==> config.mk <==
export PLATFORM = ihp-sg13g2
export DESIGN_NAME = display_button_scanner
export DESIGN_NICKNAME = d
export VERILOG_FILES = /design/src/rtl/display_button_scanner.sv
export SDC_FILE = /design/constraint.sdc
export NUM_CORES = 1
export LEC_CHECK = 0
export ABC_AREA = 1
export BUFFER_PORTS_ARGS = -buffer_cell sg13g2_buf_2
export CELL_PAD_IN_SITES_DETAIL_PLACEMENT = 1
export CELL_PAD_IN_SITES_GLOBAL_PLACEMENT = 1
export CORE_MARGIN = 25
export CORE_UTILIZATION = 35
export DETAILED_ROUTE_END_ITERATION = 8
export PLACE_DENSITY = 0.71
export SLEW_MARGIN = 20
export SYNTH_ARGS = -nofsm -noshare
export SYNTH_HDL_FRONTEND = slang
export SYNTH_SLANG_ARGS = --single-unit
==> constraint.sdc <==
create_clock -name CLOCK_50 -period 2.5 [get_ports CLOCK_50]
set_input_delay 0.5 -clock CLOCK_50 [delete_from_list [all_inputs] [get_ports CLOCK_50]]
set_output_delay 0.5 -clock CLOCK_50 [all_outputs]
set_load 0.005 [all_outputs]
==> src/rtl/display_button_scanner.sv <==
// display_button_scanner: drives the load/shift clock of the display board's
// parallel-in/serial-out button chain, captures one word per scan period,
// inverts it (board buttons are active low) and debounces each bit.
//
// Handshake: scan_valid is a one-cycle strobe with no ready. raw, buttons and
// pressed hold new values in exactly the cycle scan_valid is high. raw and
// buttons then stay stable until the next strobe. pressed is zero whenever
// scan_valid is low.
`timescale 1ns/1ps
module display_button_scanner #(
  parameter int NBITS       = 16,
  parameter int CLK_DIV     = 25,
  parameter int SCAN_PERIOD = 50000,
  parameter int DEBOUNCE    = 4
) (
  input  logic             CLOCK_50,
  input  logic             RESET_N,
  output logic             SHIFT_CLKIN,
  output logic             SHIFT_LOAD,
  input  logic             SHIFT_OUT,
  output logic [NBITS-1:0] raw,
  output logic [NBITS-1:0] buttons,
  output logic [NBITS-1:0] pressed,
  output logic             scan_valid,
  output logic [2:0]       dbg_state
);

  localparam int CW = $clog2(CLK_DIV);
  localparam int TW = $clog2(SCAN_PERIOD);
  localparam int BW = $clog2(NBITS + 1);
  localparam int DW = $clog2(DEBOUNCE + 1);

  localparam logic [CW-1:0] CNT_LAST   = CW'(CLK_DIV - 1);
  localparam logic [TW-1:0] TIMER_LAST = TW'(SCAN_PERIOD - 1);
  localparam logic [BW-1:0] BIT_ALL    = BW'(NBITS);
  localparam logic [DW-1:0] DB_LAST    = DW'(DEBOUNCE - 1);

  typedef enum logic [2:0] {
    S_IDLE     = 3'd0,
    S_LOAD     = 3'd1,
    S_SETTLE   = 3'd2,
    S_SHIFT_LO = 3'd3,
    S_SHIFT_HI = 3'd4,
    S_DONE     = 3'd5
  } state_t;

  state_t           state_q, state_d;
  logic [CW-1:0]    cnt_q, cnt_d;
  logic [BW-1:0]    bit_q, bit_d;
  logic [TW-1:0]    timer_q, timer_d;
  logic [NBITS-1:0] cap_q, cap_d;
  logic [1:0]       sync_q;
  logic             shift_clkin_q, shift_clkin_d;
  logic             shift_load_q, shift_load_d;
  logic [NBITS-1:0] raw_q, raw_d;
  logic [NBITS-1:0] buttons_q, buttons_d;
  logic [NBITS-1:0] pressed_q, pressed_d;
  logic             scan_valid_q, scan_valid_d;
  logic [DW-1:0]    db_cnt_q [NBITS];
  logic [DW-1:0]    db_cnt_d [NBITS];

  logic timer_expire;
  logic phase_end;

  assign timer_expire = (timer_q == TIMER_LAST);
  assign phase_end    = (cnt_q == CNT_LAST);

  // Two-flop synchronizer for the asynchronous serial data from the board.
  always_ff @(posedge CLOCK_50 or negedge RESET_N) begin
    if (!RESET_N) sync_q <= 2'b00;
    else          sync_q <= {sync_q[0], SHIFT_OUT};
  end

  // State, counters, capture word, pin drivers and published outputs.
  always_ff @(posedge CLOCK_50 or negedge RESET_N) begin
    if (!RESET_N) begin
      state_q       <= S_IDLE;
      cnt_q         <= '0;
      bit_q         <= '0;
      timer_q       <= TIMER_LAST;
      cap_q         <= '0;
      shift_clkin_q <= 1'b0;
      shift_load_q  <= 1'b1;
      raw_q         <= '0;
      buttons_q     <= '0;
      pressed_q     <= '0;
      scan_valid_q  <= 1'b0;
      for (int i = 0; i < NBITS; i++) db_cnt_q[i] <= '0;
    end else begin
      state_q       <= state_d;
      cnt_q         <= cnt_d;
      bit_q         <= bit_d;
      timer_q       <= timer_d;
      cap_q         <= cap_d;
      shift_clkin_q <= shift_clkin_d;
      shift_load_q  <= shift_load_d;
      raw_q         <= raw_d;
      buttons_q     <= buttons_d;
      pressed_q     <= pressed_d;
      scan_valid_q  <= scan_valid_d;
      for (int i = 0; i < NBITS; i++) db_cnt_q[i] <= db_cnt_d[i];
    end
  end

  // Scan sequencer: phase timing, MSB-first sampling, pin levels from next state.
  always_comb begin
    state_d = state_q;
    cnt_d   = cnt_q;
    bit_d   = bit_q;
    cap_d   = cap_q;
    timer_d = timer_expire ? '0 : timer_q + 1'b1;
    case (state_q)
      S_IDLE: begin
        if (timer_expire) begin
          state_d = S_LOAD;
          cnt_d   = '0;
          bit_d   = '0;
        end
      end
      S_LOAD: begin
        if (phase_end) begin
          state_d = S_SETTLE;
          cnt_d   = '0;
        end else cnt_d = cnt_q + 1'b1;
      end
      S_SETTLE: begin
        if (phase_end) begin
          state_d = S_SHIFT_LO;
          cnt_d   = '0;
        end else cnt_d = cnt_q + 1'b1;
      end
      S_SHIFT_LO: begin
        if (phase_end) begin
          // Latest point before the rising edge: data has had the longest time to settle.
          cap_d   = {cap_q[NBITS-2:0], sync_q[1]};
          bit_d   = bit_q + 1'b1;
          state_d = S_SHIFT_HI;
          cnt_d   = '0;
        end else cnt_d = cnt_q + 1'b1;
      end
      S_SHIFT_HI: begin
        if (phase_end) begin
          state_d = (bit_q == BIT_ALL) ? S_DONE : S_SHIFT_LO;
          cnt_d   = '0;
        end else cnt_d = cnt_q + 1'b1;
      end
      S_DONE:  state_d = S_IDLE;
      default: state_d = S_IDLE;
    endcase
    shift_load_d  = (state_d != S_LOAD);
    shift_clkin_d = (state_d == S_SHIFT_HI);
  end

  // Per-bit debounce and edge detect, evaluated once per completed scan.
  always_comb begin
    raw_d        = raw_q;
    buttons_d    = buttons_q;
    pressed_d    = '0;
    scan_valid_d = 1'b0;
    for (int i = 0; i < NBITS; i++) db_cnt_d[i] = db_cnt_q[i];
    if (state_q == S_DONE) begin
      raw_d        = ~cap_q;
      scan_valid_d = 1'b1;
      for (int i = 0; i < NBITS; i++) begin
        if (raw_d[i] != buttons_q[i]) begin
          if (db_cnt_q[i] == DB_LAST) begin
            buttons_d[i] = ~buttons_q[i];
            db_cnt_d[i]  = '0;
          end else begin
            db_cnt_d[i] = db_cnt_q[i] + 1'b1;
          end
        end else begin
          db_cnt_d[i] = '0;
        end
      end
      pressed_d = buttons_d & ~buttons_q;
    end
  end

  assign SHIFT_CLKIN = shift_clkin_q;
  assign SHIFT_LOAD  = shift_load_q;
  assign raw         = raw_q;
  assign buttons     = buttons_q;
  assign pressed     = pressed_q;
  assign scan_valid  = scan_valid_q;
  assign dbg_state   = state_q;

endmodule

==> results by group, run 1 <==
Synth
  – Synth warnings: 1
  – Mapped Area: 10800 um^2
  – Cell variety after synth: 22
  – Syn avg cell area: around 19 um^2
  – Post-synthesis sequential area ratio: 66.0%
  – Cells after synthesis: 581
  – FF+latch count, synth: 146
  – Syn Nets: 584

Die
  – Initial Util: ~36%
  – Die Y-Extent: around 230 um
  – Core Area: 30500 um^2
  – Rows: 46
  – I/O pin cnt: 57
  – Die area: 51100 um^2
  – # Taps: 0
  – Die W: 226 um

Cells and area
  – Share of cells above drive strength 1: between 15 and 20%
  – Total Nets Final: just over 700
  – Area of the multi-input gates: 3230 um^2
  – ANT cells: 0
  – Area growth, synth to finish: 21.2%
  – Fillcell total: 2028
  – Register Area: 7150 um^2

Clock network
  – Total clock buffers created by CTS: between 40 and 50
  – Post-CTS resize count: 0
  – Clock transition at path regs: 0.03 ns
  – Worst skew pair latency: 0.37 ns
  – Clock sink count: between 100 and 150
  – Clk root buf: buf_8
  – Post-CTS Hold Buffers: 0
  – Setup Fix Bufs, Post-CTS: 0
  – H-tree depth: 5
  – CTS tree: built
  – CTS max path bufs: 3

Setup path
  – Crit start category: register
  – Top delay family on crit path: buffers and inverters
  – Critical-path cell list: inv_1 -> nand3_1 -> inv_1 -> buf_1 -> buf_1 -> buf_1 -> a21oi_1 -> a21oi_1
  – Worst path depth: 8
  – Crit path kind: reg2reg
  – Crit-path slowest cell: nand3_1
  – CP Max Fanout: 8
  – Largest stage delay, worst path: 0.23 ns
  – Buf/Inv on CP: 5
  – Required @ worst endpoint: 2.74 ns
  – Worst r2r path cells: 8
  – CP arrival: between 1.5 and 2 ns
  – Top cell by count, worst path: buf_1
  – Worst setup EP type: register

Global route
  – Global-route wire length before repair: 31.2 mm
  – GRT Total Usage: 5.20%
  – Largest net degree at the start of global routing: 17
  – GR Overflow Total: 0
  – Initial antenna violation count: 0
  – Vias in the first global route: 4714

Power
  – Clk network pwr share: 46.3%
  – Pwr Total: 0.00590 W
  – PwrDens: between 400 and 500 nW/um^2
  – Sequential share of power: 53.1%
  – Peak supply drop: 5.14 mV
  – Sw Ratio: 14.4%
  – NetSw: 0.000850 W
  – Comb pwr share: less than 1%
  – Internal cell power: 0.00505 W
  – Leak: 1100 nW

Placed design
  – Dpl hpwl: 14.5 mm
  – Gpl congestion: 0.491
  – IO buf count: 56

Drt
  – Detail Route Antenna Nets: 0
  – WL per Instance: between 20 and 30 um
  – Via Count: ~4400
  – Initial DRC count: 165
  – Vias per cell: 6.03
  – First-pass iteration count of the detailed router: 4
  – Routed Wire Length: 19.1 mm
  – Post-route DRC: 0

Timing
  – Fmax: 626 MHz
  – Min Tclk post-route: around 1.6 ns
  – Worst Skew: 0.00601 ns
  – Final hold violation count: 0
  – Max-fanout violation count: 1
  – Setup repair after global routing missed its margin: no
  – Fin Setup TNS: 0 ns
  – Slew HR: 85.2%
  – Fin. max-slew vios: 0
  – Setup Viol. Count Final: 0
  – Period utilization: 63.9%
  – Worst-Margin Slew: 0.372 ns

Worst hold path
  – Hold Crit Depth: 0
  – Hold Crit Class: reg2reg

Run status
  – Status: finished with violations
  – Violated checks: max-fanout violations

Run
  – Max Cap Viol: 0
-- cell usage in the layout (no fill, tap or decap), types with 9 or more instances in the layout --
cell type  count
dfrbpq_1     146
nand2_1       78
inv_1         74
a21oi_1       70
o21ai_1       61
buf_2         58
nor2_1        49
buf_1         45
buf_8         33
xnor2_1       24
nor3_1        20
nor2b_1       18
buf_16        16
nand4_1        9
-- area by class of cell --
class / instances / share of cell area [%]
Timing Repair Buffer: 103 / 6.49
Multi-Input combinational cell: 357 / 24.6
Clock buffer: 49 / 11.4
Inverter: 60 / 2.49
Clock inverter: 14 / 0.580
Sequential cell: 146 / 54.4
-- stage by stage --
step / utilization (%) / instances / hold WS [ns] / cell area [um^2] / setup slack (ns)
final: 43.1 / 729 / 0.194 / 13100 / 0.902
after global routing: 43.1 / 729 / 0.177 / 13100 / 0.660
after CTS: 43.1 / 729 / 0.188 / 13100 / 0.884
after detailed placement: 37.9 / 666 / 0.189 / 11600 / 0.879
after global placement: 37.9 / 666 / 0.189 / 11600 / 1.02
after floorplan: - / 581 / 0.184 / 10800 / 1.16
-- power by group through the flow --
| stage | sequential (W) | clock, W | combinational (W) |
|---|---|---|---|
| 2_1_floorplan | 0.00316 | 0 | 0.0000000437 |
| 3_3_place_gp | 0.00315 | 0 | 0.0000383 |
| 3_5_place_dp | 0.00315 | 0 | 0.0000399 |
| 4_1_cts | 0.00313 | 0.00276 | 0.0000401 |
| 5_1_grt | 0.00313 | 0.00287 | 0.0000439 |
| 6_report | 0.00313 | 0.00273 | 0.0000388 |
-- cells in the mapped netlist --
master / number / area (um^2)
inv_1: 60 / 327
nor2_1: 49 / 356
nand2b_1: 3 / 27.2
nand3_1: 8 / 72.6
xor2_1: 2 / 29.0
a22oi_1: 1 / 10.8
or3_1: 1 / 12.7
nor2b_1: 18 / 163
nor4_1: 2 / 21.8
dfrbpq_1: 146 / 7150
nor3_1: 20 / 181
nand3b_1: 5 / 63.5
mux2_1: 2 / 36.3
buf_1: 18 / 131
a21oi_1: 70 / 635
nand4_1: 9 / 98.0
nand2_1: 78 / 566
nor2_2: 1 / 10.9
xnor2_1: 24 / 348
and2_1: 1 / 9.07
o21ai_1: 61 / 553
nor3_2: 2 / 32.7
-- path summary, 6_finish.rpt --
path                         startpoint  slack, ns           to
setup reg to reg           dbg_state[1]       0.90  db_cnt_q[0]
max in group asynchronous       RESET_N       1.43   buttons[8]
setup / recovery           dbg_state[1]       0.90  db_cnt_q[0]
min in group asynchronous       RESET_N       0.51   pressed[0]
hold reg to reg               sync_q[0]       0.19    sync_q[1]
hold / removal                sync_q[0]       0.19    sync_q[1]
-- cells by family after synthesis --
family,after synthesis,synth area share [%]
AND/OR/NAND/NOR,197,14.9
flip-flops,146,66.0
AO/OA/AOI/OAI,132,11.1
buffers and inverters,78,4.22
XOR/XNOR,26,3.48
multiplexers,2,0.335
-- state kept, by name, indices dropped and copies added, names as in the netlist --
register	flops
db_cnt_q	48
buttons	16
cap_q	16
pressed	16
raw	16
timer_q	16
bit_q	5
cnt_q	5
dbg_state	3
sync_q	2
SHIFT_CLKIN	1
SHIFT_LOAD	1
scan_valid	1
-- per-layer routing --
layer   GRT usage [%]  vias to the layer above  wire (um)
Metal3           7.51                       34       7620
Metal2           14.0                     2035      11400
Metal5              0                        -          0
Metal4              0                        0        134
Metal1              -                     2325          -
Power figures use the tool's default switching activity.
==> run 2, diff against run 1 <==
--- a/config.mk
+++ b/config.mk
@@ -5,14 +5,14 @@
 export SDC_FILE = /design/constraint.sdc
 export NUM_CORES = 1
 export LEC_CHECK = 0
-export ABC_AREA = 1
+export ABC_AREA = 0
 export BUFFER_PORTS_ARGS = -buffer_cell sg13g2_buf_2
 export CELL_PAD_IN_SITES_DETAIL_PLACEMENT = 1
 export CELL_PAD_IN_SITES_GLOBAL_PLACEMENT = 1
 export CORE_MARGIN = 25
 export CORE_UTILIZATION = 35
 export DETAILED_ROUTE_END_ITERATION = 8
-export PLACE_DENSITY = 0.71
+export PLACE_DENSITY = 0.73
 export SLEW_MARGIN = 20
 export SYNTH_ARGS = -nofsm -noshare
 export SYNTH_HDL_FRONTEND = slang
==> constraint.sdc (replaced) <==
create_clock -name CLOCK_50 -period 1.4 [get_ports CLOCK_50]
set_input_delay 0.28 -clock CLOCK_50 [delete_from_list [all_inputs] [get_ports CLOCK_50]]
set_output_delay 0.28 -clock CLOCK_50 [all_outputs]
set_load 0.005 [all_outputs]
==> results by group, run 2 <==
Timing
  – Fin Setup TNS: 0 ns
  – Worst-Margin Slew: between 0.3 and 0.4 ns
  – Max-fanout violation count: 1
  – Fin. max-slew vios: 0
  – Min Tclk post-route: 1.29 ns
  – Fmax: 778 MHz
  – Worst Skew: 0.0101 ns
  – Final hold violation count: 0
  – Slew HR: between 80 and 90%
  – Setup repair after global routing missed its margin: no
  – Setup Viol. Count Final: 0
  – Period utilization: 91.8%

Drt
  – Routed Wire Length: 21.1 mm
  – Metal3 wire len: 8.87 mm
  – WL Metal4: 150 um
  – Detail Route Antenna Nets: 0
  – Vias per cell: 6.19
  – Metal2 Wirelength: 12.1 mm
  – Post-route DRC: 0
  – First-pass iteration count of the detailed router: 4
  – Via Count: 4568
  – Initial DRC count: about 160
  – WL per Instance: 28.6 um

Setup path
  – Crit start category: register
  – Crit path kind: reg2reg
  – Worst setup EP type: register
  – Worst r2r path cells: 5
  – Required @ worst endpoint: 1.65 ns
  – CP arrival: 1.54 ns
  – CP Max Fanout: 5

Synth
  – Syn avg cell area: 19.5 um^2
  – FF+latch count, synth: 146
  – Syn Nets: 590
  – Cell variety after synth: 27
  – Top cells by area, synth: dfrbpq_1 63%, nand2_1 5.9%, mux2_1 5.1%
  – Dominant synthesized flop cell: dfrbpq_1
  – Proportion of netlist area held by the largest area contributor: 62.6%
  – Post-synthesis sequential area ratio: 62.6%
  – Cells after synthesis: 587
  – Synth warnings: 1
  – Post-synthesis cell type with the largest combined area: dfrbpq_1
  – Top post-synthesis cells by count: 146 x dfrbpq_1, 93 x nand2_1, 61 x o21ai_1
  – Mapped Area: 11400 um^2
  – Count leader, synth: dfrbpq_1

Cells and area
  – Share of cells above drive strength 1: 16.7%
  – Total Nets Final: ~730
  – Area growth, synth to finish: 21.3%
  – Fillcell total: 2091
  – Register Area: 7150 um^2
  – Max reg flops: 48
  – ANT cells: 0
  – Area of the multi-input gates: 3880 um^2
  – Most common cell after layout, fill and taps aside: dfrbpq_1
  – Most frequent cells in the layout: 146 x dfrbpq_1, 93 x nand2_1, 66 x buf_2, 61 x o21ai_1, 52 x buf_1
  – Biggest register: db_cnt_q

Placed design
  – Gpl congestion: a little under 0.5
  – Dpl hpwl: 15.3 mm
  – IO buf count: 56

Power
  – Leak: 1160 nW
  – Pwr Total: 0.0106 W
  – Peak supply drop: 10.3 mV
  – PwrDens: 763 nW/um^2

Global route
  – Global-route wire length before repair: 34.1 mm
  – GRT Total Usage: 5.38%
  – GR Overflow Total: 0
  – Vias in the first global route: 4962
  – Initial antenna violation count: 0
  – Largest net degree at the start of global routing: 17

Clock network
  – CTS tree: built
  – H-tree depth: 5
  – Worst skew pair latency: between 0.3 and 0.4 ns
  – CTS max path bufs: 3
  – Clk root buf: buf_8
  – Clock transition at path regs: 0.03 ns
  – Clock sink count: 146
  – Total clock buffers created by CTS: 49
  – Post-CTS resize count: 0

Die
  – Die area: 53200 um^2
  – Initial Util: 35.7%
  – # Taps: 0
  – I/O pin cnt: 57
  – Die Y-Extent: 231 um
  – Core Area: 32000 um^2
  – Die W: around 230 um
  – Rows: between 40 and 50

Run
  – Max Cap Viol: 0

Worst hold path
  – Hold Crit Class: in2async

Run status
  – Violated checks: max-fanout violations
  – Status: finished with violations
run 2: logic make-up (layout without fill, tap and decap cells):
family | count (synthesis) | in the layout | synth area share [%]
AND/OR/NAND/NOR | 215 | 215 | 16.3
flip-flops | 146 | 146 | 62.6
AO/OA/AOI/OAI | 104 | 104 | 8.79
buffers and inverters | 60 | 211 | 3.49
multiplexers | 32 | 32 | 5.08
XOR/XNOR | 30 | 30 | 3.81
run 2: final timing paths:
kind                       slack [ns]     endpoint       start
hold / removal                   0.19  SHIFT_CLKIN     RESET_N
hold reg to reg                  0.21    sync_q[1]   sync_q[0]
setup / recovery                 0.11  timer_q[15]  timer_q[0]
max in group asynchronous        0.59  db_cnt_q[9]     RESET_N
setup reg to reg                 0.11  timer_q[15]  timer_q[0]
min in group CLOCK_50            0.21    sync_q[1]   sync_q[0]
run 2: area by class of cell:
class | instances | share of cell area, %
Clock buffer | 49 | 10.9
Sequential cell | 146 | 51.6
Timing Repair Buffer | 125 | 8.12
Multi-Input combinational cell | 381 | 28.0
Clock inverter | 14 | 0.550
Inverter | 23 | 0.903
run 2: critical path, cell delays in order (launching register included):
cell      delay, ns
dfrbpq_1       0.22
nor4_2         0.20
and4_1         0.24
nand4_1        0.18
or3_1          0.19
mux2_1         0.13
run 2: repair_timing:
| item | in CTS | in global routing |
|---|---|---|
| hold buffers | 1 | 0 |
| hold endpoints to repair | 1 | 0 |
| setup buffers | 0 | 2 |
| endpoints found under the setup margin | 0 | 9 |
run 2: per-layer routing:
layer	GRT usage, %	share of wire [%]	up-vias
Metal4	0	0.71	0
Metal1	-	-	2406
Metal2	13.9	57	2124
Metal3	8.18	42	38
Metal5	0	0	-
run 2: metrics by stage:
stage	worst slack (ns)	std cells	util [%]	hold WS [ns]	area [um^2]
floorplan	0.0546	587	-	0.184	11400
detailed placement	0.0956	672	38.3	0.199	12200
global route	0.00325	738	43.3	0.191	13900
global placement	0.127	671	38.3	0.199	12200
CTS	0.0851	736	43.3	0.186	13800
finish	0.115	738	43.3	0.193	13900
run 2: power breakdown:
part,internal [W],switching [W]
Sequential,0.00559,0.000000512
Combinational,0.0000192,0.0000592
Clock,0.00342,0.00149
Total,0.00902,0.00155
==> run 3, diff against run 2 <==
--- a/config.mk
+++ b/config.mk
@@ -10,9 +10,9 @@
 export CELL_PAD_IN_SITES_DETAIL_PLACEMENT = 1
 export CELL_PAD_IN_SITES_GLOBAL_PLACEMENT = 1
 export CORE_MARGIN = 25
-export CORE_UTILIZATION = 35
+export CORE_UTILIZATION = 44
 export DETAILED_ROUTE_END_ITERATION = 8
-export PLACE_DENSITY = 0.73
+export PLACE_DENSITY = 0.87
 export SLEW_MARGIN = 20
 export SYNTH_ARGS = -nofsm -noshare
 export SYNTH_HDL_FRONTEND = slang
==> results by group, run 3 (synthesis results as in run 2) <==
Run status
  – Status: finished with violations
  – Violated checks: max-fanout violations

Cells and area
  – Biggest register: db_cnt_q
  – Most frequent cells in the layout: 146 x dfrbpq_1, 93 x nand2_1, 68 x buf_2, 61 x o21ai_1, 49 x buf_1
  – Area growth, synth to finish: 20.7%
  – ANT cells: 0
  – Design area: 13800 um^2
  – Most common cell after layout, fill and taps aside: dfrbpq_1
  – Max reg flops: 48
  – Total Nets Final: 725
  – Register Area: 7150 um^2
  – Fillcell total: about 1600
  – Final core occ: between 50% and 60%
  – Share of cells above drive strength 1: 16.8%
  – Area of the multi-input gates: around 3900 um^2
  – Fin cells: 734

Clock network
  – Clock sink count: 146
  – CTS max path bufs: 3
  – H-tree depth: 5
  – Clk root buf: buf_8
  – Total clock buffers created by CTS: 49
  – Worst skew pair latency: 0.37 ns
  – CTS tree: built
  – Clock transition at path regs: about 0.03 ns

Power
  – Comb pwr share: 0.7%
  – Internal cell power: 0.00902 W
  – PwrDens: between 700 and 800 nW/um^2
  – Leak: between 700 and 800 nW
  – NetSw: 0.00153 W
  – Clk network pwr share: 46.3%
  – Peak supply drop: 11.7 mV
  – Sw Ratio: approximately 15%
  – Sequential share of power: 52.9%

Drt
  – Detail Route Antenna Nets: 0
  – Post-route DRC: 0
  – First-pass iteration count of the detailed router: 4
  – WL Metal4: 302 um
  – Initial DRC count: 197
  – Metal3 wire len: 9.13 mm
  – WL per Instance: 29.6 um
  – Via Count: ~4700
  – Metal2 Wirelength: 12.3 mm
  – Vias per cell: roughly 6.3
  – Routed Wire Length: 21.7 mm

Die
  – Die W: 211 um
  – Rows: 42
  – # Taps: 0
  – Die Y-Extent: around 210 um
  – Die area: 44600 um^2
  – I/O pin cnt: 57
  – Initial Util: about 45%
  – Core Area: 25500 um^2

Setup path
  – Crit Reg-Reg Startpoint: timer_q[0]
  – Required @ worst endpoint: 1.65 ns
  – Reg2Reg Setup Slack: 0.11 ns
  – Worst setup EP type: register
  – CP Max Fanout: 5
  – Worst r2r path cells: 5
  – Crit path kind: reg2reg
  – Crit start category: register
  – CP arrival: 1.55 ns
  – Crit Reg-Reg Endpoint: timer_q[15]

Timing
  – Setup repair after global routing missed its margin: no
  – Worst Skew: 0.00750 ns
  – Max-fanout violation count: 1
  – Worst hold slack: 0.193 ns
  – Fmax: 773 MHz
  – Slew HR: 88.4%
  – Fin. max-slew vios: 0
  – Min Tclk post-route: roughly 1.3 ns
  – Final hold violation count: 0
  – Fin Setup TNS: 0 ns
  – Period utilization: between 90% and 100%
  – Worst-Margin Slew: 0.290 ns
  – Setup Viol. Count Final: 0

Global route
  – GRT Total Usage: ~6.6%
  – Global-route wire length before repair: 34.5 mm
  – GR Overflow Total: 0
  – Initial antenna violation count: 0
  – Largest net degree at the start of global routing: 17
  – Vias in the first global route: 4985

Placed design
  – Placed cells: 670
  – IO buf count: between 50 and 60
  – Gpl congestion: between 0.5 and 0.6
  – Placed cell areas: 12200 um^2
  – Dpl hpwl: 15.0 mm

Worst hold path
  – Hold Crit Class: reg2reg
  – Hold Crit Depth: 0
  – Hold path start: sync_q[0]
  – Hold Path Sink: sync_q[1]

Run
  – Max Cap Viol: 0
-- run 3: cell count changes in the layout (fill, tap and decap cells not counted), sizes merged --
cell  change
buf       -4
-- run 3: power by group through the flow --
stage                  logic (W)  clock network [W]  registers [W]
finish                 0.0000773            0.00489        0.00559
global route           0.0000859            0.00514        0.00558
CTS                    0.0000793            0.00494        0.00559
detailed placement     0.0000757                  0        0.00563
global placement       0.0000709                  0        0.00563
floorplan           0.0000000531                  0        0.00563
-- run 3: layout make-up --
cell class,count,area share (%)
Clock buffer,49,10.9
Timing Repair Buffer,121,7.68
Sequential cell,146,51.8
Multi-Input combinational cell,381,28.1
Clock inverter,14,0.552
Inverter,23,0.907
-- run 3: stage by stage --
stage          setup slack, ns  total power [W]
6_report                 0.106           0.0106
3_5_place_dp             0.122          0.00571
2_1_floorplan           0.0546          0.00563
5_1_grt                 0.0132           0.0108
4_1_cts                 0.0873           0.0106
3_3_place_gp             0.204          0.00570
-- run 3: how the worst max path moves through the flow --
stage / slack [ns] / endpoint / startpoint / cells past startpoint
6_report: 0.11 / timer_q[15] / timer_q[0] / 5
5_1_grt: 0.01 / raw[3] / dbg_state[1] / 6
4_1_cts: 0.09 / timer_q[15] / timer_q[0] / 5
3_5_place_dp: 0.12 / timer_q[14] / timer_q[0] / 6
3_3_place_gp: 0.20 / timer_q[15] / timer_q[0] / 5
2_1_floorplan: 0.05 / timer_q[15] / timer_q[0] / 6
-- run 3: critical path, cell delays in order, from the launching register on --
cell and delay, ns:
dfrbpq_1 0.22, nor4_2 0.21, and4_2 0.26, nand4_1 0.15
or3_1 0.20, mux2_1 0.14
-- run 3: metal layers --
layer   share of wire (%)  GRT usage, %
Metal2                 57          17.3
Metal3                 42          9.88
Metal4                1.4             0
Metal5                  0             0
-- run 3: timing repair --
item | in CTS | in global routing
resized for setup | 0 | 2
setup buffers | 0 | 0
hold endpoints to repair | 1 | 0
hold buffers | 1 | 0
endpoints found under the setup margin | 0 | 3
